This design was run with a modified .lib file in place of the original IHP SG13G2 PDK's. Gate delays, capacitances and power were changed (see the excerpt below), so these are not the results of the original IHP SG13G2. The PDK's .lef, .gds and wire RC files are unchanged.

<file path="src/rtl/pipelined_adder.sv">
// Pipelined adder/subtractor that resolves LANE bits of the carry chain per
// stage. It uses a valid/ready handshake, and a stall at the output holds
// the whole pipeline.
//
// Ports:
//   clk        rising-edge clock
//   rst        synchronous, active-high reset
//   in_valid   operand set present
//   in_ready   block accepts operands this cycle (combinational from output stage)
//   a, b       operands, WIDTH bits
//   carry_in   carry (add) or borrow-complement (sub) input
//   sub        0 = add, 1 = subtract (a + ~b + carry_in)
//   out_valid  result present
//   out_ready  consumer accepts result
//   sum        result, WIDTH bits
//   carry_out  carry out of MSB (sub: 1 = no borrow)
//   overflow   two's-complement signed overflow
module pipelined_adder #(
  parameter int unsigned WIDTH = 32,
  parameter int unsigned LANE  = 8
) (
  input  logic             clk,
  input  logic             rst,
  input  logic             in_valid,
  output logic             in_ready,
  input  logic [WIDTH-1:0] a,
  input  logic [WIDTH-1:0] b,
  input  logic             carry_in,
  input  logic             sub,
  output logic             out_valid,
  input  logic             out_ready,
  output logic [WIDTH-1:0] sum,
  output logic             carry_out,
  output logic             overflow
);

  localparam int unsigned LANE_SAFE = (LANE == 0) ? 1 : LANE;
  localparam int unsigned STAGES    = (WIDTH / LANE_SAFE == 0) ? 1 : WIDTH / LANE_SAFE;
  localparam int unsigned LW        = LANE_SAFE + 1;

  // Reject geometries that cannot be split into whole lanes.
  generate
    if ((LANE < 1) || (WIDTH == 0) || ((WIDTH % LANE_SAFE) != 0)) begin : g_bad_param
      $error("pipelined_adder: WIDTH must be a nonzero multiple of LANE, LANE >= 1");
    end
  endgenerate

  // Register index 0 captures the operands; index s (1..STAGES) holds the
  // operation after lanes 0..s-1 have been summed.
  logic             r_v [0:STAGES];
  logic [WIDTH-1:0] r_a [0:STAGES-1];
  logic [WIDTH-1:0] r_b [0:STAGES-1];
  logic [WIDTH-1:0] r_s [0:STAGES];
  logic             r_c [0:STAGES];
  logic             r_ovf;

  logic [WIDTH-1:0] w_s_nxt [1:STAGES];
  logic             w_c_nxt [1:STAGES];
  logic             w_ovf_nxt;
  logic             w_adv;

  // Pipeline moves unless a finished result is waiting on the consumer.
  assign w_adv    = !(r_v[STAGES] && !out_ready);
  assign in_ready = w_adv;

  // Per-stage lane add: one LANE-bit slice plus the carry from the stage before.
  always_comb begin
    logic [LANE_SAFE:0] v_lane;
    v_lane = '0;
    for (int s = 1; s <= int'(STAGES); s++) begin
      v_lane = {1'b0, r_a[s-1][(s-1)*LANE_SAFE +: LANE_SAFE]}
             + {1'b0, r_b[s-1][(s-1)*LANE_SAFE +: LANE_SAFE]}
             + LW'(r_c[s-1]);
      w_s_nxt[s] = r_s[s-1];
      w_s_nxt[s][(s-1)*LANE_SAFE +: LANE_SAFE] = v_lane[LANE_SAFE-1:0];
      w_c_nxt[s] = v_lane[LANE_SAFE];
    end
  end

  // Signed overflow: operand MSBs agree but the result MSB does not.
  assign w_ovf_nxt = (r_a[STAGES-1][WIDTH-1] == r_b[STAGES-1][WIDTH-1]) &&
                     (w_s_nxt[STAGES][WIDTH-1] != r_a[STAGES-1][WIDTH-1]);

  // Pipeline registers; data only moves alongside a valid bit so bubbles
  // leave the held results untouched.
  always_ff @(posedge clk) begin
    if (rst) begin
      for (int s = 0; s <= int'(STAGES); s++) begin
        r_v[s] <= 1'b0;
        r_s[s] <= '0;
        r_c[s] <= 1'b0;
      end
      for (int s = 0; s < int'(STAGES); s++) begin
        r_a[s] <= '0;
        r_b[s] <= '0;
      end
      r_ovf <= 1'b0;
    end else if (w_adv) begin
      r_v[0] <= in_valid;
      if (in_valid) begin
        r_a[0] <= a;
        r_b[0] <= sub ? ~b : b;
        r_c[0] <= carry_in;
        r_s[0] <= '0;
      end
      for (int s = 1; s <= int'(STAGES); s++) begin
        r_v[s] <= r_v[s-1];
        if (r_v[s-1]) begin
          r_s[s] <= w_s_nxt[s];
          r_c[s] <= w_c_nxt[s];
        end
      end
      for (int s = 1; s < int'(STAGES); s++) begin
        if (r_v[s-1]) begin
          r_a[s] <= r_a[s-1];
          r_b[s] <= r_b[s-1];
        end
      end
      if (r_v[STAGES-1]) begin
        r_ovf <= w_ovf_nxt;
      end
    end
  end

  assign out_valid = r_v[STAGES];
  assign sum       = r_s[STAGES];
  assign carry_out = r_c[STAGES];
  assign overflow  = r_ovf;

endmodule
</file>
<file path="config.mk">
export PLATFORM = ihp-sg13g2
export DESIGN_NAME = pipelined_adder
export DESIGN_NICKNAME = d
export VERILOG_FILES = /design/src/rtl/pipelined_adder.sv
export SDC_FILE = /design/constraint.sdc
export NUM_CORES = 1
export LEC_CHECK = 0
export BUFFER_PORTS_ARGS = -buffer_cell sg13g2_buf_4
export CAP_MARGIN = 20
export CORE_ASPECT_RATIO = 1.25
export CORE_MARGIN = 25
export CORE_UTILIZATION = 60
export CTS_CLUSTER_DIAMETER = 50
export DETAILED_ROUTE_END_ITERATION = 8
export GPL_TIMING_DRIVEN = 0
export LIB_FILES = /design/modified/sg13g2_stdcell_typ_1p20V_25C.lib
export PLACE_DENSITY = 0.93
export SETUP_SLACK_MARGIN = 0.02
export SLEW_MARGIN = 5
export SYNTH_ARGS = -nofsm -noshare
export SYNTH_HDL_FRONTEND = slang
export SYNTH_SLANG_ARGS = --single-unit
</file>
<file path="constraint.sdc">
create_clock -name clk -period 2.3 [get_ports clk]
set_input_delay 0.69 -clock clk [delete_from_list [all_inputs] [get_ports clk]]
set_output_delay 0.69 -clock clk [all_outputs]
set_load 0.01 [all_outputs]
</file>
<file path="ihp-sg13g2_excerpts/config.mk">
# Excerpt of ihp-sg13g2/config.mk
# The design's config.mk overrides what is set with ?=.
export DONT_USE_CELLS += \
sg13g2_lgcp_1 \
sg13g2_sighold \
sg13g2_slgcp_1 \
sg13g2_dfrbp_2
export IO_PLACER_V ?= Metal2
export IO_PLACER_H ?= Metal3
export MIN_ROUTING_LAYER    ?= Metal2
export MAX_ROUTING_LAYER    ?= Metal5
</file>
<file path="ihp-sg13g2_excerpts/tech.lef">
# Excerpt of ihp-sg13g2/lef/sg13g2_tech.lef
LAYER Metal1
  TYPE ROUTING ;
  DIRECTION HORIZONTAL ;
  PITCH 0.42 ;
  WIDTH 0.16 ;
END Metal1
LAYER Metal2
  TYPE ROUTING ;
  DIRECTION VERTICAL ;
  PITCH 0.48 ;
  WIDTH 0.20 ;
END Metal2
LAYER Metal3
  TYPE ROUTING ;
  DIRECTION HORIZONTAL ;
  PITCH 0.42 ;
  WIDTH 0.20 ;
END Metal3
LAYER Metal4
  TYPE ROUTING ;
  DIRECTION VERTICAL ;
  PITCH 0.48 ;
  WIDTH 0.20 ;
END Metal4
LAYER Metal5
  TYPE ROUTING ;
  DIRECTION HORIZONTAL ;
  PITCH 0.42 ;
  WIDTH 0.20 ;
END Metal5
# Excerpt of ihp-sg13g2/lef/sg13g2_stdcell.lef
SITE CoreSite
  CLASS CORE ;
  SIZE 0.48 BY 3.78 ;
END CoreSite
</file>
<file path="ihp-sg13g2_excerpts/setRC.tcl">
# Excerpt of ihp-sg13g2/setRC.tcl
# kohm/um and pF/um, for estimates until the routed wires are extracted.
set_layer_rc -layer Metal2 -resistance 2.53519E-03 -capacitance 1.69121E-04
set_layer_rc -layer Metal3 -resistance 1.54329E-03 -capacitance 1.82832E-04
set_layer_rc -layer Metal4 -resistance 6.31424E-04 -capacitance 1.66454E-04
set_layer_rc -layer Metal5 -resistance 6.84051E-04 -capacitance 8.57431E-05
set_wire_rc -signal -resistance 2.07259E-03 -capacitance 1.73072E-04
set_wire_rc -clock -resistance 2.48603E-03 -capacitance 1.44812E-04
</file>
<file path="ihp-sg13g2_excerpts/modified/cells.lib">
/* modified .lib (not the original values) */
/* Excerpt of the modified library that the flow read. Cells: for some kinds of gate, the type with
   the most instances after synthesis of run 1. Some cells of the worst setup path after synthesis
   of run 1 are included. Delay tables are given for some arcs of that path, cut to the rows and
   columns near its slews and loads. Of an arc's conditions, only those that set its delay on the
   path are kept. Further tables are examples, with their first few index points only. Everything
   else is left out. */
/* /design/modified/sg13g2_stdcell_typ_1p20V_25C.lib (modified) */
library (sg13g2_stdcell_typ_1p20V_25C) {
  delay_model : table_lookup;
  capacitive_load_unit (1,pf);
  leakage_power_unit : "1pW";
  time_unit : "1ns";
  voltage_unit : "1V";
  nom_voltage : 1.2;
  power_lut_template (POWER_7x7ds1) {
    variable_1 : input_transition_time;
    variable_2 : total_output_net_capacitance;
  }
  lu_table_template (TIMING_DELAY_7x7ds1) {
    variable_1 : input_net_transition;
    variable_2 : total_output_net_capacitance;
  }
  power_lut_template (passive_POWER_7x1ds1) {
    variable_1 : input_transition_time;
  }
  cell (sg13g2_a21o_1) {
    area : 12.7008;
    pin (X) {
      direction : "output";
      function : "((A1*A2)+B1)";
      timing () {
        related_pin : "A2";
        timing_sense : positive_unate;
        timing_type : combinational;
        when : "!B1";
        cell_rise (TIMING_DELAY_7x7ds1) {
          index_1 ("0.0186, 0.0966, 0.174");
          index_2 ("0.001, 0.0234");
          values ( \
            "0.11518, 0.211178", \
            "0.160359, 0.256934", \
            "0.193353, 0.291417" \
          );
        }
      }
    }
    pin (A1) {
      direction : "input";
      capacitance : 0.00214689;
      rise_capacitance : 0.00214088;
      fall_capacitance : 0.0021529;
    }
    pin (A2) {
      direction : "input";
      capacitance : 0.0022178;
      rise_capacitance : 0.0022526;
      fall_capacitance : 0.00218299;
    }
    pin (B1) {
      direction : "input";
      capacitance : 0.00207899;
      rise_capacitance : 0.00212981;
      fall_capacitance : 0.00202817;
    }
  }
  cell (sg13g2_a22oi_1) {
    area : 10.8486;
    cell_leakage_power : 134.699;
    pin (Y) {
      direction : "output";
      function : "!((A1*A2)+(B1*B2))";
    }
    pin (A1) {
      direction : "input";
      capacitance : 0.00245185;
      rise_capacitance : 0.00243365;
      fall_capacitance : 0.00247005;
    }
    pin (A2) {
      direction : "input";
      capacitance : 0.0024456;
      rise_capacitance : 0.00248618;
      fall_capacitance : 0.00240502;
    }
    pin (B1) {
      direction : "input";
      capacitance : 0.00239992;
      rise_capacitance : 0.00250829;
      fall_capacitance : 0.00229155;
    }
    pin (B2) {
      direction : "input";
      capacitance : 0.00238216;
      rise_capacitance : 0.00243224;
      fall_capacitance : 0.00233208;
    }
  }
  cell (sg13g2_and2_1) {
    area : 9.072;
    cell_leakage_power : 169.26;
    pin (X) {
      direction : "output";
      function : "(A*B)";
      timing () {
        related_pin : "B";
        timing_sense : positive_unate;
        timing_type : combinational;
        cell_fall (TIMING_DELAY_7x7ds1) {
          index_1 ("0.0186, 0.0966");
          index_2 ("0.001, 0.0234");
          values ( \
            "0.0663604, 0.127402", \
            "0.105155, 0.167418" \
          );
        }
      }
    }
    pin (A) {
      direction : "input";
      capacitance : 0.00266969;
      rise_capacitance : 0.00267159;
      fall_capacitance : 0.00266778;
    }
    pin (B) {
      direction : "input";
      capacitance : 0.00266293;
      rise_capacitance : 0.00271897;
      fall_capacitance : 0.00260688;
    }
  }
  cell (sg13g2_buf_1) {
    area : 7.2576;
    cell_leakage_power : 73.9124;
    pin (X) {
      direction : "output";
      function : "A";
    }
    pin (A) {
      direction : "input";
      capacitance : 0.00203705;
      rise_capacitance : 0.00206346;
      fall_capacitance : 0.00201065;
    }
  }
  cell (sg13g2_buf_8) {
    area : 23.5872;
    pin (X) {
      direction : "output";
      function : "A";
      timing () {
        related_pin : "A";
        timing_sense : positive_unate;
        timing_type : combinational;
        cell_rise (TIMING_DELAY_7x7ds1) {
          index_1 ("0.0186, 0.0966, 0.174");
          index_2 ("0.001, 0.1872, 0.312");
          values ( \
            "0.0933036, 0.214947, 0.288205", \
            "0.156443, 0.280051, 0.35306", \
            "0.197521, 0.324408, 0.39726" \
          );
        }
      }
    }
    pin (A) {
      direction : "input";
      capacitance : 0.0077092;
      rise_capacitance : 0.00783797;
      fall_capacitance : 0.00758045;
    }
  }
  cell (sg13g2_dfrbpq_1) {
    area : 48.9888;
    cell_leakage_power : 387.992;
    pin (Q) {
      direction : "output";
      function : "IQ";
      timing () {
        related_pin : "CLK";
        timing_sense : non_unate;
        timing_type : rising_edge;
        cell_rise (TIMING_DELAY_7x7ds1) {
          index_1 ("0.0186, 0.0966");
          index_2 ("0.001, 0.0234, 0.039");
          values ( \
            "0.281362, 0.398801, 0.47677", \
            "0.348989, 0.467464, 0.545641" \
          );
        }
      }
    }
    pin (CLK) {
      direction : "input";
      capacitance : 0.00285277;
      rise_capacitance : 0.00305843;
      fall_capacitance : 0.00261283;
      internal_power () {
        rise_power (passive_POWER_7x1ds1) {
          index_1 ("0.0186, 0.0966, 0.174");
          values ( \
            "0.0086165, 0.00831519, 0.00833578" \
          );
        }
      }
    }
    pin (D) {
      direction : "input";
      capacitance : 0.00146221;
      rise_capacitance : 0.00145182;
      fall_capacitance : 0.00147261;
    }
    pin (RESET_B) {
      direction : "input";
      capacitance : 0.00523926;
      rise_capacitance : 0.00524949;
      fall_capacitance : 0.00523073;
    }
    ff (IQ,IQN) {
      clear : "RESET_B'";
      clocked_on : "CLK";
      next_state : "D";
    }
  }
  cell (sg13g2_inv_1) {
    area : 5.4432;
    cell_leakage_power : 56.0728;
    pin (Y) {
      direction : "output";
      function : "!(A)";
      timing () {
        related_pin : "A";
        timing_sense : negative_unate;
        timing_type : combinational;
        cell_rise (TIMING_DELAY_7x7ds1) {
          index_1 ("0.0186, 0.0966, 0.174");
          index_2 ("0.001, 0.0234, 0.039");
          values ( \
            "0.0312583, 0.129043, 0.194768", \
            "0.0605468, 0.193616, 0.26196", \
            "0.0751781, 0.244766, 0.32108" \
          );
        }
      }
    }
    pin (A) {
      direction : "input";
      capacitance : 0.00212191;
      rise_capacitance : 0.00216021;
      fall_capacitance : 0.00208363;
    }
  }
  cell (sg13g2_mux2_1) {
    area : 18.144;
    cell_leakage_power : 229.095;
    pin (X) {
      direction : "output";
      function : "(!S*A0)+(S*A1)";
      timing () {
        related_pin : "A0";
        timing_sense : positive_unate;
        timing_type : combinational;
        cell_rise (TIMING_DELAY_7x7ds1) {
          index_1 ("0.0186, 0.0966, 0.174");
          index_2 ("0.001, 0.0234");
          values ( \
            "0.115088, 0.217964", \
            "0.166823, 0.270183", \
            "0.202027, 0.306689" \
          );
        }
      }
    }
    pin (A0) {
      direction : "input";
      capacitance : 0.00236347;
      rise_capacitance : 0.00239956;
      fall_capacitance : 0.00232737;
    }
    pin (A1) {
      direction : "input";
      capacitance : 0.00245192;
      rise_capacitance : 0.00248787;
      fall_capacitance : 0.00241597;
    }
    pin (S) {
      direction : "input";
      capacitance : 0.00429276;
      rise_capacitance : 0.0043321;
      fall_capacitance : 0.00425343;
    }
  }
  cell (sg13g2_nand2_1) {
    area : 7.2576;
    cell_leakage_power : 66.6214;
    pin (Y) {
      direction : "output";
      function : "!(A*B)";
      internal_power () {
        related_pin : "B";
        rise_power (POWER_7x7ds1) {
          index_1 ("0.0186, 0.0966");
          index_2 ("0.001, 0.0234");
          values ( \
            "0.00136189, 0.00146489", \
            "0.00125538, 0.00136985" \
          );
        }
      }
    }
    pin (A) {
      direction : "input";
      capacitance : 0.00282821;
      rise_capacitance : 0.00286909;
      fall_capacitance : 0.00278734;
    }
    pin (B) {
      direction : "input";
      capacitance : 0.00291856;
      rise_capacitance : 0.00303411;
      fall_capacitance : 0.002803;
    }
  }
  cell (sg13g2_nand3_1) {
    area : 9.072;
    pin (Y) {
      direction : "output";
      function : "!(A*B*C)";
      timing () {
        related_pin : "B";
        timing_sense : negative_unate;
        timing_type : combinational;
        cell_rise (TIMING_DELAY_7x7ds1) {
          index_1 ("0.0186, 0.0966");
          index_2 ("0.001, 0.0234");
          values ( \
            "0.0401706, 0.12661", \
            "0.0775839, 0.185535" \
          );
        }
      }
    }
    pin (A) {
      direction : "input";
      capacitance : 0.00282217;
      rise_capacitance : 0.00285743;
      fall_capacitance : 0.00278692;
    }
    pin (B) {
      direction : "input";
      capacitance : 0.0029493;
      rise_capacitance : 0.00305261;
      fall_capacitance : 0.00284599;
    }
    pin (C) {
      direction : "input";
      capacitance : 0.00291959;
      rise_capacitance : 0.00303825;
      fall_capacitance : 0.00280093;
    }
  }
  cell (sg13g2_nand4_1) {
    area : 10.8864;
    pin (Y) {
      direction : "output";
      function : "!(A*B*C*D)";
      timing () {
        related_pin : "C";
        timing_sense : negative_unate;
        timing_type : combinational;
        cell_fall (TIMING_DELAY_7x7ds1) {
          index_1 ("0.0186, 0.0966, 0.174");
          index_2 ("0.001, 0.0234, 0.039");
          values ( \
            "0.107698, 0.349675, 0.516285", \
            "0.142582, 0.390459, 0.557635", \
            "0.166958, 0.425911, 0.594032" \
          );
        }
      }
    }
    pin (A) {
      direction : "input";
      capacitance : 0.00281361;
      rise_capacitance : 0.00284442;
      fall_capacitance : 0.00278279;
    }
    pin (B) {
      direction : "input";
      capacitance : 0.00295013;
      rise_capacitance : 0.00304484;
      fall_capacitance : 0.00285542;
    }
    pin (C) {
      direction : "input";
      capacitance : 0.00296849;
      rise_capacitance : 0.00307565;
      fall_capacitance : 0.00286133;
    }
    pin (D) {
      direction : "input";
      capacitance : 0.00293935;
      rise_capacitance : 0.00305884;
      fall_capacitance : 0.00281987;
    }
  }
  cell (sg13g2_nor2_2) {
    area : 10.8864;
    pin (Y) {
      direction : "output";
      function : "!(A+B)";
      timing () {
        related_pin : "B";
        timing_sense : negative_unate;
        timing_type : combinational;
        cell_fall (TIMING_DELAY_7x7ds1) {
          index_1 ("0.0186, 0.0966, 0.174");
          index_2 ("0.001, 0.0234");
          values ( \
            "0.0219304, 0.0528475", \
            "0.042883, 0.0966253", \
            "0.0539258, 0.125279" \
          );
        }
      }
    }
    pin (A) {
      direction : "input";
      capacitance : 0.00429446;
      rise_capacitance : 0.00426062;
      fall_capacitance : 0.00432829;
    }
    pin (B) {
      direction : "input";
      capacitance : 0.0041472;
      rise_capacitance : 0.00425583;
      fall_capacitance : 0.00403856;
    }
  }
  cell (sg13g2_nor3_1) {
    area : 9.072;
    cell_leakage_power : 75.1164;
    pin (Y) {
      direction : "output";
      function : "!(A+B+C)";
    }
    pin (A) {
      direction : "input";
      capacitance : 0.00222813;
      rise_capacitance : 0.0021979;
      fall_capacitance : 0.00225835;
    }
    pin (B) {
      direction : "input";
      capacitance : 0.00223647;
      rise_capacitance : 0.00222936;
      fall_capacitance : 0.00224359;
    }
    pin (C) {
      direction : "input";
      capacitance : 0.00214508;
      rise_capacitance : 0.00220237;
      fall_capacitance : 0.00208779;
    }
  }
  cell (sg13g2_o21ai_1) {
    area : 9.072;
    cell_leakage_power : 102.578;
    pin (Y) {
      direction : "output";
      function : "!((A1+A2)*B1)";
      timing () {
        related_pin : "A1";
        timing_sense : negative_unate;
        timing_type : combinational;
        cell_rise (TIMING_DELAY_7x7ds1) {
          index_1 ("0.0186, 0.0966");
          index_2 ("0.001, 0.0234");
          values ( \
            "0.0875624, 0.292951", \
            "0.124906, 0.335402" \
          );
        }
      }
      internal_power () {
        related_pin : "B1";
        rise_power (POWER_7x7ds1) {
          index_1 ("0.0186, 0.0966, 0.174");
          index_2 ("0.001, 0.0234, 0.039");
          values ( \
            "0.00169162, 0.0022046, 0.00219698", \
            "0.00153842, 0.00196884, 0.00200777", \
            "0.00168653, 0.00182435, 0.00196055" \
          );
        }
      }
    }
    pin (A1) {
      direction : "input";
      capacitance : 0.00293325;
      rise_capacitance : 0.00301384;
      fall_capacitance : 0.00285266;
    }
    pin (A2) {
      direction : "input";
      capacitance : 0.00290632;
      rise_capacitance : 0.00306896;
      fall_capacitance : 0.00274368;
    }
    pin (B1) {
      direction : "input";
      capacitance : 0.00279238;
      rise_capacitance : 0.00287067;
      fall_capacitance : 0.00271409;
    }
  }
  cell (sg13g2_or2_1) {
    area : 9.072;
    cell_leakage_power : 72.3838;
    pin (X) {
      direction : "output";
      function : "(A+B)";
      timing () {
        related_pin : "A";
        timing_sense : positive_unate;
        timing_type : combinational;
        cell_rise (TIMING_DELAY_7x7ds1) {
          index_1 ("0.0186, 0.0966");
          index_2 ("0.001, 0.0234");
          values ( \
            "0.072713, 0.15782", \
            "0.120654, 0.206436" \
          );
        }
      }
    }
    pin (A) {
      direction : "input";
      capacitance : 0.00259219;
      rise_capacitance : 0.00258227;
      fall_capacitance : 0.0026021;
    }
    pin (B) {
      direction : "input";
      capacitance : 0.00241198;
      rise_capacitance : 0.00246641;
      fall_capacitance : 0.00235753;
    }
  }
  cell (sg13g2_tiehi) {
    area : 7.2576;
    cell_leakage_power : 73.7439;
    pin (L_HI) {
      direction : "output";
      function : "1";
    }
  }
  cell (sg13g2_xnor2_1) {
    area : 14.5152;
    cell_leakage_power : 128.546;
    pin (Y) {
      direction : "output";
      function : "!(A^B)";
      timing () {
        related_pin : "A";
        timing_sense : non_unate;
        timing_type : combinational;
        cell_rise (TIMING_DELAY_7x7ds1) {
          index_1 ("0.0186, 0.0966, 0.174");
          index_2 ("0.001, 0.0234, 0.039");
          values ( \
            "0.0614676, 0.210649, 0.312272", \
            "0.0925897, 0.246999, 0.349033", \
            "0.111923, 0.278395, 0.381311" \
          );
        }
      }
    }
    pin (A) {
      direction : "input";
      capacitance : 0.00601532;
      rise_capacitance : 0.00605083;
      fall_capacitance : 0.0059798;
    }
    pin (B) {
      direction : "input";
      capacitance : 0.00544449;
      rise_capacitance : 0.00546728;
      fall_capacitance : 0.0054217;
    }
  }
}
</file>
Results with the modified .lib:
# Use of the excerpt's cells after synthesis of run 1
# cell_type n area_um2
set synth_cell_usage {}
lappend synth_cell_usage {dfrbpq_1 251 12296.2}
lappend synth_cell_usage {o21ai_1 231 2095.6}
lappend synth_cell_usage {nand2_1 170 1233.8}
lappend synth_cell_usage {buf_1 72 522.5}
lappend synth_cell_usage {xnor2_1 71 1030.6}
lappend synth_cell_usage {inv_1 41 223.2}
lappend synth_cell_usage {buf_8 40 943.5}
lappend synth_cell_usage {nor3_1 39 353.8}
lappend synth_cell_usage {a22oi_1 36 390.5}
lappend synth_cell_usage {or2_1 18 163.3}
lappend synth_cell_usage {a21o_1 17 215.9}
lappend synth_cell_usage {nand3_1 14 127.0}
lappend synth_cell_usage {and2_1 11 99.8}
lappend synth_cell_usage {nand4_1 8 87.1}
lappend synth_cell_usage {nor2_2 2 21.8}
lappend synth_cell_usage {mux2_1 1 18.1}
lappend synth_cell_usage {tiehi 1 7.3}
lappend synth_cell_usage {{other types (19)} 371 3886.4}
lappend synth_cell_usage {{all cells} 1394 23716.5}

# Cell delays on the worst setup path before layout of run 1
# No wires, ideal clock.
dict set report synth_path_start {
  kind {input to register}
  port_arrival_ns 0.6900
}
# cell_type arc edge_in_out input_transition_ns load_cap_pF cell_delay_ns t_out_ns
set synth_arcs {}
lappend synth_arcs {nor2b_2 A->Y fall->rise 0.0000 0.0078 0.0506 0.7406}
lappend synth_arcs {buf_8 A->X rise->rise 0.0581 0.0229 0.1397 0.8803}
lappend synth_arcs {nor2_2 B->Y rise->fall 0.0446 0.0076 0.0402 0.9205}
lappend synth_arcs {buf_8 A->X fall->fall 0.0288 0.0244 0.1272 1.0478}
lappend synth_arcs {and2_1 B->X fall->fall 0.0419 0.0076 0.0960 1.1437}
lappend synth_arcs {buf_8 A->X fall->fall 0.0383 0.0227 0.1337 1.2775}
lappend synth_arcs {buf_16 A->X fall->fall 0.0413 0.0532 0.1390 1.4165}
lappend synth_arcs {nand3_1 B->Y fall->rise 0.0444 0.0022 0.0578 1.4742}
lappend synth_arcs {a21o_1 A2->X rise->rise 0.0676 0.0031 0.1525 1.6267}
lappend synth_arcs {nand4_1 C->Y rise->fall 0.0403 0.0015 0.1226 1.7493}
dict set report synth_path_end {
  arrival_time_ns 1.7493
  required_ns 2.0448
  setup_slack_ns 0.2956
}

Results with the modified .lib:
==> results of run 1 <==
-- kinds of logic after synthesis --
kind of cell,share of synthesized area
buf+inv,0.0972
compound gates,0.126
flops,0.518
simple gates,0.203
other cells,0.000306
mux,0.000765
xor+xnor,0.0539
-- layer usage --
metal   track usage  routed length [um]
Metal3        0.149               19900
Metal4       0.0217                7090
Metal5     0.000169                 121
Metal2        0.310               28400
-- worst max path at each step --
stage,startpoint,end,slack [ns],cells after the start
6_report,rst,r_a[1][28],0.03,9
5_1_grt,r_v[0][4],r_s[0][111],-0.03,13
4_1_cts,r_v[0][4],r_b[3][25],0.02,13
3_5_place_dp,out_ready,r_a[1][18],-1.42,14
3_3_place_gp,out_ready,r_a[0][2],-0.09,10
2_1_floorplan,out_ready,r_s[0][38],0.30,10
-- layout make-up --
class                      count  area [sq um]
sequential                   251         12300
fill                        1338          8130
clock buffer                  61          2320
inverter                      42           230
timing repair buffer         193          2750
multi-input combinational    935          9130
buffer                       161          2110
clock inverter                 3          39.9
tie                          251          1820
-- cell usage after synthesis --
library cell  number
a21o_1            17
a21oi_1           20
a221oi_1           8
a22oi_1           36
and2_1            11
and3_1             4
buf_1             72
buf_16             1
buf_2             35
buf_4             17
buf_8             40
dfrbpq_1         251
inv_1             41
inv_2              1
mux2_1             1
nand2_1          170
nand2_2            1
nand2b_1         149
nand3_1           14
nand3b_1          55
nand4_1            8
nor2_1            31
nor2_2             2
nor2b_1            7
nor2b_2            1
nor3_1            39
nor3_2             5
nor4_1            13
nor4_2             1
o21ai_1          231
or2_1             18
or3_1              3
or4_1              2
tiehi              1
xnor2_1           71
xor2_1            17
-- repair_timing --
action | in CTS | in global routing
hold buffers | 0 | 0
pin swaps | 2 | 11
resized for setup | 93 | 48
hold endpoints to repair | 0 | 0
setup buffers | 0 | 8
endpoints found under the setup margin | 204 | 169
-- flip-flops by register name, indices dropped and copies added (netlist names) --
name / cells
overflow: 1
r_a: 80
r_s: 80
r_b: 80
r_v: 5
r_c: 5
-- power by group --
part           switching (uW)  internal, uW
sequential               65.1          4720
clock                    1410          4060
combinational             328           344
total                    1810          9120
-- stage by stage --
step	hold slack, ns	util	setup slack [ns]	std cells	TNS (ns)
2_1_floorplan	0.450	-	0.296	1644	0
3_3_place_gp	0.470	0.696	-0.0879	1747	-0.674
3_5_place_dp	0.477	0.711	-1.42	1828	-224.68
4_1_cts	0.351	0.782	0.0234	1890	0
5_1_grt	0.331	0.791	-0.0320	1897	-0.0393
6_report	0.375	0.791	0.0264	1897	0
-- worst min-delay path: stages --
cell	delay [ns]
buf_4	0.09
nand2_1	0.04
o21ai_1	0.05
==> flow_metrics.env, run 1 <==
export IMPL_rr_worst_depth=13
export IMPL_synth_top_area_frac=0.518
export IMPL_grt_pass1_wl_mm=81.4
export IMPL_dieArea_sq_um=62000
export IMPL_slew_violations=0
export IMPL_powerDensity_nw_per_um2=356
export IMPL_coreArea_sq_um=38800
export IMPL_fmax_mhz=440
export IMPL_hold_class="primary input to register"
export IMPL_rrSetupSlack_ns=0.07
export IMPL_via_per_inst=6.15
export IMPL_fin_crit_ns=2.27
export IMPL_worst_pin_slew_ns=0.407
export IMPL_tap_cells=0
export IMPL_yosys_area_top_type="dfrbpq_1"
export IMPL_grt_use_total=0.115
export IMPL_start_util=0.611
export IMPL_gp_congestion=0.517
export IMPL_critical_path_max_fanout=8
export IMPL_path_class="primary input to register"
export IMPL_peakVddDrop_uv=6200
export IMPL_io_pins=106
export IMPL_skew_ns=0.0187
export IMPL_grt_pass1_vias=11109
export IMPL_syn_area_sq_um=23700
export IMPL_synth_cells=1394
export IMPL_die_w_um=228
export IMPL_worstPathRequired_ns=2.55
export IMPL_wl_per_cell_um=29.3
export IMPL_crit_chain="buf_8 -> buf_8 -> buf_2 -> buf_2 -> buf_4 -> buf_1 -> buf_2 -> nand2b_1 -> o21ai_1"
export IMPL_postRouteAntennaNets=0
export IMPL_placed_area_sq_um=27600
export IMPL_timing_rr_end="r_s[0][111]"
export IMPL_clockRootBuffer="buf_8"
export IMPL_cts_sinks=251
export IMPL_nNetsFinal=1950
export IMPL_drt_first_pass_iters=5
export IMPL_cp_data_arrival_time_ns=2.53
export IMPL_routed_wirelength_mm=55.5
export IMPL_hp_start="a[9]"
export IMPL_die_y_um=272
export IMPL_final_cell_mix="251 x dfrbpq_1, 251 x tiehi, 231 x o21ai_1"
export IMPL_r2r_start="r_v[0][4]"
export IMPL_cp_common_cell="buf_2"
export IMPL_crit_buf_inv=7
export IMPL_dp_hpwl_mm=38.2
export IMPL_slew_headroom=0.838
export IMPL_numCtsBuffers=45
export IMPL_path_clk_slew_ns=0.05
export IMPL_min_to="r_a[0][9]"
export IMPL_rsz0062_at_grt="true"
export IMPL_postLayoutCellArea_sq_um=30700
export IMPL_diodes=0
export IMPL_rows=58
export IMPL_start_kind="primary input"
export IMPL_syn_to_final_growth_pct=29.4
export IMPL_finalPower_uw=10900
export IMPL_clk_latency_ns=0.57
export IMPL_cts_path_max_buffers=3
export IMPL_gr_total_overflow=0
export IMPL_critPathMaxStageDelay_ns=0.28
export IMPL_grt_max_degree=11
export IMPL_cts_tree="built"
export IMPL_finalHoldViolations=0
export IMPL_htreeDepth=3
export IMPL_drcViolationCount=0
export IMPL_drive_gt1_frac=0.177
export IMPL_avgSynthCellArea_sq_um=17.0
export IMPL_cellLeakagePower_uw=0.799
export IMPL_vias=11674
export IMPL_hold_depth=3
export IMPL_cap_violations=0
export IMPL_portBuffers=103
export IMPL_worst_path_max_delay_cell="buf_2"
export IMPL_yosysSeqAreaShare=0.518
export IMPL_netlist_top_cells_area="dfrbpq_1 52%, o21ai_1 8.8%, nand2b_1 5.7%"
export IMPL_worst_setup_path_end_kind="register"
export IMPL_drv_fanout=0
export IMPL_status="complete, no violations"
export IMPL_ys_ff_latch=251
export IMPL_ys_warn_count=1
export IMPL_crit_family="buffers and inverters"
export IMPL_drtIter0Drc=1131
export IMPL_period_share=0.989
export IMPL_setup_viol=0
export IMPL_synth_distinct_cells=36
export IMPL_antenna_found_initial=0
(Power assumes the default switching activity.)
==> inputs of run 2 (changes only) <==
- PLACE_DENSITY: 0.93 -> 0.81
- clock period: 2.3 -> 2.1 ns (I/O delays scaled with it)
Results with the modified .lib:
==> run 2 against run 1 <==
Net effect:
- via count shrank 5.3%
- first-iteration DRC count down 28%
- critical path type is now register to register
- setup slack better by 0.025 ns
- wire length shrank 8.4%
- die area is the same
- combinational power increased by 16%
- critical path depth increased by 1
- sequential power rose by 9.6%
- design area is 2.4% higher
- highest routed layer unchanged
- clock power grew 8.0%
- register-to-register slack got worse by 0.02 ns
- clock skew is 0.0033 ns higher
==> flow_metrics.env, run 2 (same netlist as run 1, synthesis figures left out) <==
export IMPL_powerDensity_nw_per_um2=380
export IMPL_crit_family="buffers and inverters"
export IMPL_diodes=0
export IMPL_cap_violations=0
export IMPL_cts_tree="built"
export IMPL_seq_area_sq_um=12300
export IMPL_tap_cells=0
export IMPL_critPathMaxStageDelay_ns=0.33
export IMPL_worstPathRequired_ns=2.40
export IMPL_setup_tns_ns=0
export IMPL_setup_viol=0
export IMPL_drive_gt1_frac=0.188
export IMPL_period_share=0.975
export IMPL_grt_use_total=0.104
export IMPL_portBuffers=103
export IMPL_cp_common_cell="buf_16"
export IMPL_dpl_worst_slack_ns=-1.54
export IMPL_drt_first_pass_iters=4
export IMPL_gr_total_overflow=0
export IMPL_start_kind="register"
export IMPL_setup_ws_ns=0.0516
export IMPL_hold_buffers=0
export IMPL_cts_sinks=251
export IMPL_via_per_inst=5.81
export IMPL_grt_pass1_wl_mm=74.7
export IMPL_htreeDepth=3
export IMPL_gr_usage_metal2=0.285
export IMPL_antenna_found_initial=0
export IMPL_skew_ns=0.0220
export IMPL_grt_max_degree=11
export IMPL_vias=11053
export IMPL_dp_hpwl_mm=38.2
export IMPL_crit_buf_inv=5
export IMPL_rsz0062_at_grt="true"
export IMPL_metal3_usage=0.143
export IMPL_finalHoldViolations=0
export IMPL_die_y_um=272
export IMPL_fmax_mhz=488
export IMPL_status="complete, no violations"
export IMPL_worst_setup_path_end_kind="register"
export IMPL_dieArea_sq_um=62000
export IMPL_coreArea_sq_um=38800
export IMPL_fin_crit_ns=2.05
export IMPL_crit_chain="nor2b_2 -> nor2_2 -> buf_16 -> and2_2 -> buf_16 -> buf_16 -> buf_16 -> buf_8 -> nand2_1 -> o21ai_1"
export IMPL_die_w_um=228
export IMPL_grt_busiest_layer="Metal2"
export IMPL_postRouteAntennaNets=0
export IMPL_hold_class="primary input to register"
export IMPL_gp_congestion=0.503
export IMPL_worst_pin_slew_ns=0.401
export IMPL_slew_violations=0
export IMPL_cp_data_arrival_time_ns=2.34
export IMPL_numCtsBuffers=44
export IMPL_wl_metal2_mm=28.2
export IMPL_worst_path_max_delay_cell="dfrbpq_1"
export IMPL_nNetsFinal=1957
export IMPL_routed_wirelength_mm=50.8
export IMPL_start_util=0.611
export IMPL_grt_pass1_vias=10820
export IMPL_syn_to_final_growth_pct=32.5
export IMPL_drv_fanout=0
export IMPL_critical_path_max_fanout=8
export IMPL_fill_cells=1398
export IMPL_peakVddDrop_uv=5810
export IMPL_layout_commonest_cell="tiehi"
export IMPL_clk_latency_ns=0.57
export IMPL_wl_per_cell_um=26.7
export IMPL_dr_wl_metal4_mm=3.57
export IMPL_cellLeakagePower_uw=0.732
export IMPL_io_pins=106
export IMPL_path_class="register to register"
export IMPL_use_metal4=0.00618
export IMPL_path_clk_slew_ns=0.05
export IMPL_rows=58
export IMPL_dr_wl_metal3_mm=19.1
export IMPL_final_cell_mix="251 x tiehi, 250 x dfrbpq_1, 231 x o21ai_1"
export IMPL_drtIter0Drc=812
export IMPL_multiInputGateArea_sq_um=9180
export IMPL_cts_path_max_buffers=3
export IMPL_clockRootBuffer="buf_8"
export IMPL_reg_top3="r_a (80), r_b (80), r_s (80)"
export IMPL_slew_headroom=0.840
export IMPL_drcViolationCount=0
[run 2: changes by cell type in the layout (fill, tap and decap cells not counted), sizes merged]
cell,delta
inv,-2
buf,+8
[run 2: power by group]
part | internal, uW | switching [uW] | total (uW)
registers | 5170 | 67.4 | 5240
clock network | 4430 | 1490 | 5920
logic | 428 | 354 | 782
total | 10000 | 1910 | 11900
[run 2: cell type report]
class	count	share of cell area
timing repair buffer	205	0.106
tie	251	0.0580
sequential	251	0.391
clock buffer	61	0.0738
clock inverter	1	0.000346
buffer	157	0.0711
inverter	42	0.00745
multi-input combinational	935	0.292
[run 2: layer usage]
layer,share of wire,up-vias
Metal5,0.00031,-
Metal4,0.070,4
Metal3,0.38,462
Metal2,0.55,5004
Metal1,-,5583
[run 2: final timing paths]
| check | start | endpoint | slack, ns | depth (start not counted) |
|---|---|---|---|---|
| worst min register to register | r_b[2][24] | r_b[3][24] | 0.49 | 2 |
| worst max register to register | r_v[0][4] | r_a[1][20] | 0.05 | 10 |
| worst max-delay path | r_v[0][4] | r_a[1][20] | 0.05 | 10 |
| worst min-delay path | a[6] | r_a[0][6] | 0.31 | 3 |
[run 2: timing repair]
action | CTS | global route
pin swaps | 9 | 14
gates resized for setup | 140 | 75
setup endpoints to repair | 238 | 218
setup buffers | 4 | 16
[run 2: tightest hold or removal path, stage by stage]
cell,delay (ns)
buf_4,0.09
nand2_1,0.04
o21ai_1,0.05
[run 2: through the flow]
| step | utilization | power, uW | instances | instance area (sq um) | hold WS (ns) |
|---|---|---|---|---|---|
| after floorplan | - | 5680 | 1644 | 25500 | 0.450 |
| after global placement | 0.696 | 5870 | 1747 | 27000 | 0.469 |
| after detailed placement | 0.711 | 5940 | 1828 | 27600 | 0.471 |
| after CTS | 0.790 | 11900 | 1891 | 30700 | 0.292 |
| after global routing | 0.809 | 12200 | 1903 | 31400 | 0.271 |
| final | 0.809 | 11900 | 1903 | 31400 | 0.312 |
==> inputs of run 3 (changes only) <==
- CORE_UTILIZATION: 60 -> 50
- PLACE_DENSITY: 0.81 -> 0.69
Results with the modified .lib:
==> run 3 against run 2 <==
Net effect:
- die area increased by 16%
- fmax is 1.1% higher
- clock skew down 0.011 ns
- clock power about the same
- non-clock buffer count increased by 4
- cell count is 0.32% higher
- via count down 5.3%
- register-to-register slack better by 0.05 ns
- count of clock-buffer cells in the layout down 1
- sequential power about the same
- power down 0.21%
- highest routed layer is now Metal4
- wire length down 3.9%
==> flow_metrics.env, run 3 (same netlist as run 1, synthesis figures left out) <==
export IMPL_hold_buffers=0
export IMPL_path_class="primary input to register"
export IMPL_reg_top3="r_a (80), r_b (80), r_s (80)"
export IMPL_clk_latency_ns=0.56
export IMPL_fmax_mhz=494
export IMPL_cap_violations=0
export IMPL_powerDensity_nw_per_um2=377
export IMPL_rows=64
export IMPL_skew_ns=0.0110
export IMPL_final_cell_mix="251 x dfrbpq_1, 251 x tiehi, 231 x o21ai_1"
export IMPL_syn_to_final_growth_pct=33.2
export IMPL_cts_path_max_buffers=3
export IMPL_dp_hpwl_mm=38.3
export IMPL_grt_use_total=0.0876
export IMPL_cp_data_arrival_time_ns=2.35
export IMPL_slew_violations=0
export IMPL_slew_headroom=0.840
export IMPL_die_y_um=294
export IMPL_via_per_inst=5.48
export IMPL_worstPathRequired_ns=2.43
export IMPL_drv_fanout=0
export IMPL_status="complete, no violations"
export IMPL_tap_cells=0
export IMPL_nNetsFinal=1962
export IMPL_hold_class="primary input to register"
export IMPL_drcViolationCount=0
export IMPL_htreeDepth=3
export IMPL_numCtsBuffers=45
export IMPL_drtIter0Drc=604
export IMPL_vias=10469
export IMPL_die_w_um=245
export IMPL_wl_per_cell_um=25.6
export IMPL_fin_util=0.673
export IMPL_worst_path_max_delay_cell="buf_4"
export IMPL_dieArea_sq_um=71900
export IMPL_worst_setup_path_end_kind="register"
export IMPL_routed_wirelength_mm=48.9
export IMPL_postLayoutCellArea_sq_um=31600
export IMPL_portBuffers=103
export IMPL_clockRootBuffer="buf_8"
export IMPL_period_share=0.965
export IMPL_postRouteAntennaNets=0
export IMPL_drt_first_pass_iters=5
export IMPL_dpl_worst_slack_ns=-1.60
export IMPL_rsz0062_at_grt="true"
export IMPL_cts_tree="built"
export IMPL_fin_crit_ns=2.03
export IMPL_finalHoldViolations=0
export IMPL_rrSetupSlack_ns=0.10
export IMPL_grt_pass1_wl_mm=72.8
export IMPL_start_kind="primary input"
export IMPL_critPathMaxStageDelay_ns=0.27
export IMPL_setup_viol=0
export IMPL_gr_total_overflow=0
export IMPL_peakVddDrop_uv=12400
export IMPL_start_util=0.506
export IMPL_coreArea_sq_um=46900
export IMPL_crit_chain="buf_8 -> buf_8 -> buf_2 -> buf_2 -> buf_4 -> buf_2 -> buf_4 -> nand3b_1 -> o21ai_1"
export IMPL_diodes=0
export IMPL_cts_sinks=251
export IMPL_fin_cells=1909
export IMPL_grt_max_degree=11
export IMPL_io_pins=106
export IMPL_worst_pin_slew_ns=0.401
export IMPL_grt_pass1_vias=10462
export IMPL_gp_congestion=0.482
export IMPL_fill_cells=2229
export IMPL_cp_common_cell="buf_2"
export IMPL_setup_ws_ns=0.0740
export IMPL_antenna_found_initial=0
export IMPL_critical_path_max_fanout=8
export IMPL_dp_cells=1828
export IMPL_drive_gt1_frac=0.199
export IMPL_path_clk_slew_ns=0.05
export IMPL_cellLeakagePower_uw=1.31
export IMPL_placed_area_sq_um=27600
==> run 3: cell count changes in the layout (fill, tap and decap cells not counted), sizes merged <==
cell,previous run,this run
buf,423,426
inv,43,46
==> run 3: final timing paths <==
kind / depth (start not counted) / to / from
max reg2reg: 10 / r_a[1][28] / r_v[0][4]
max: 9 / r_s[0][36] / rst
min reg2reg: 2 / r_s[0][159] / r_s[0][159]
min: 3 / r_a[0][3] / a[3]
==> run 3: final cells by class <==
cell class / instances / area, sq um / share of cell area
inverter: 42 / 234 / 0.00741
clock inverter: 4 / 50.8 / 0.00161
buffer: 157 / 2280 / 0.0721
tie: 251 / 1820 / 0.0577
multi-input combinational: 935 / 9270 / 0.293
sequential: 251 / 12300 / 0.389
timing repair buffer: 209 / 3350 / 0.106
clock buffer: 60 / 2280 / 0.0723
==> run 3: what timing repair did <==
action	4_1_cts	5_1_grt
resized for setup	154	85
setup endpoints to repair	237	196
setup buffers	9	15
pin swaps	5	12
==> run 3: metal layers <==
metal / track usage / wire length (um)
Metal5: 0 / 0
Metal4: 0.00453 / 2160
Metal3: 0.126 / 19500
Metal2: 0.233 / 27200
==> run 3: through the flow <==
step | total power, uW | hold WS (ns) | TNS [ns]
global placement | 5880 | 0.472 | -12.59
finish | 11900 | 0.323 | 0
CTS | 11900 | 0.277 | 0
floorplan | 5680 | 0.450 | 0
detailed placement | 5940 | 0.479 | -264.99
global route | 12200 | 0.248 | -0.148
==> run 3: worst max-delay path: cells and delay by family <==
kind / cells / cell delay [ns]
buffers and inverters: 7 / 1.48
AND/OR/NAND/NOR: 1 / 0.15
AO/OA/AOI/OAI: 1 / 0.09
==> run 3: power breakdown <==
group | total (uW) | switching, uW | internal, uW
clock | 5910 | 1520 | 4390
combinational | 768 | 340 | 427
sequential | 5240 | 69.1 | 5170
total | 11900 | 1920 | 9980
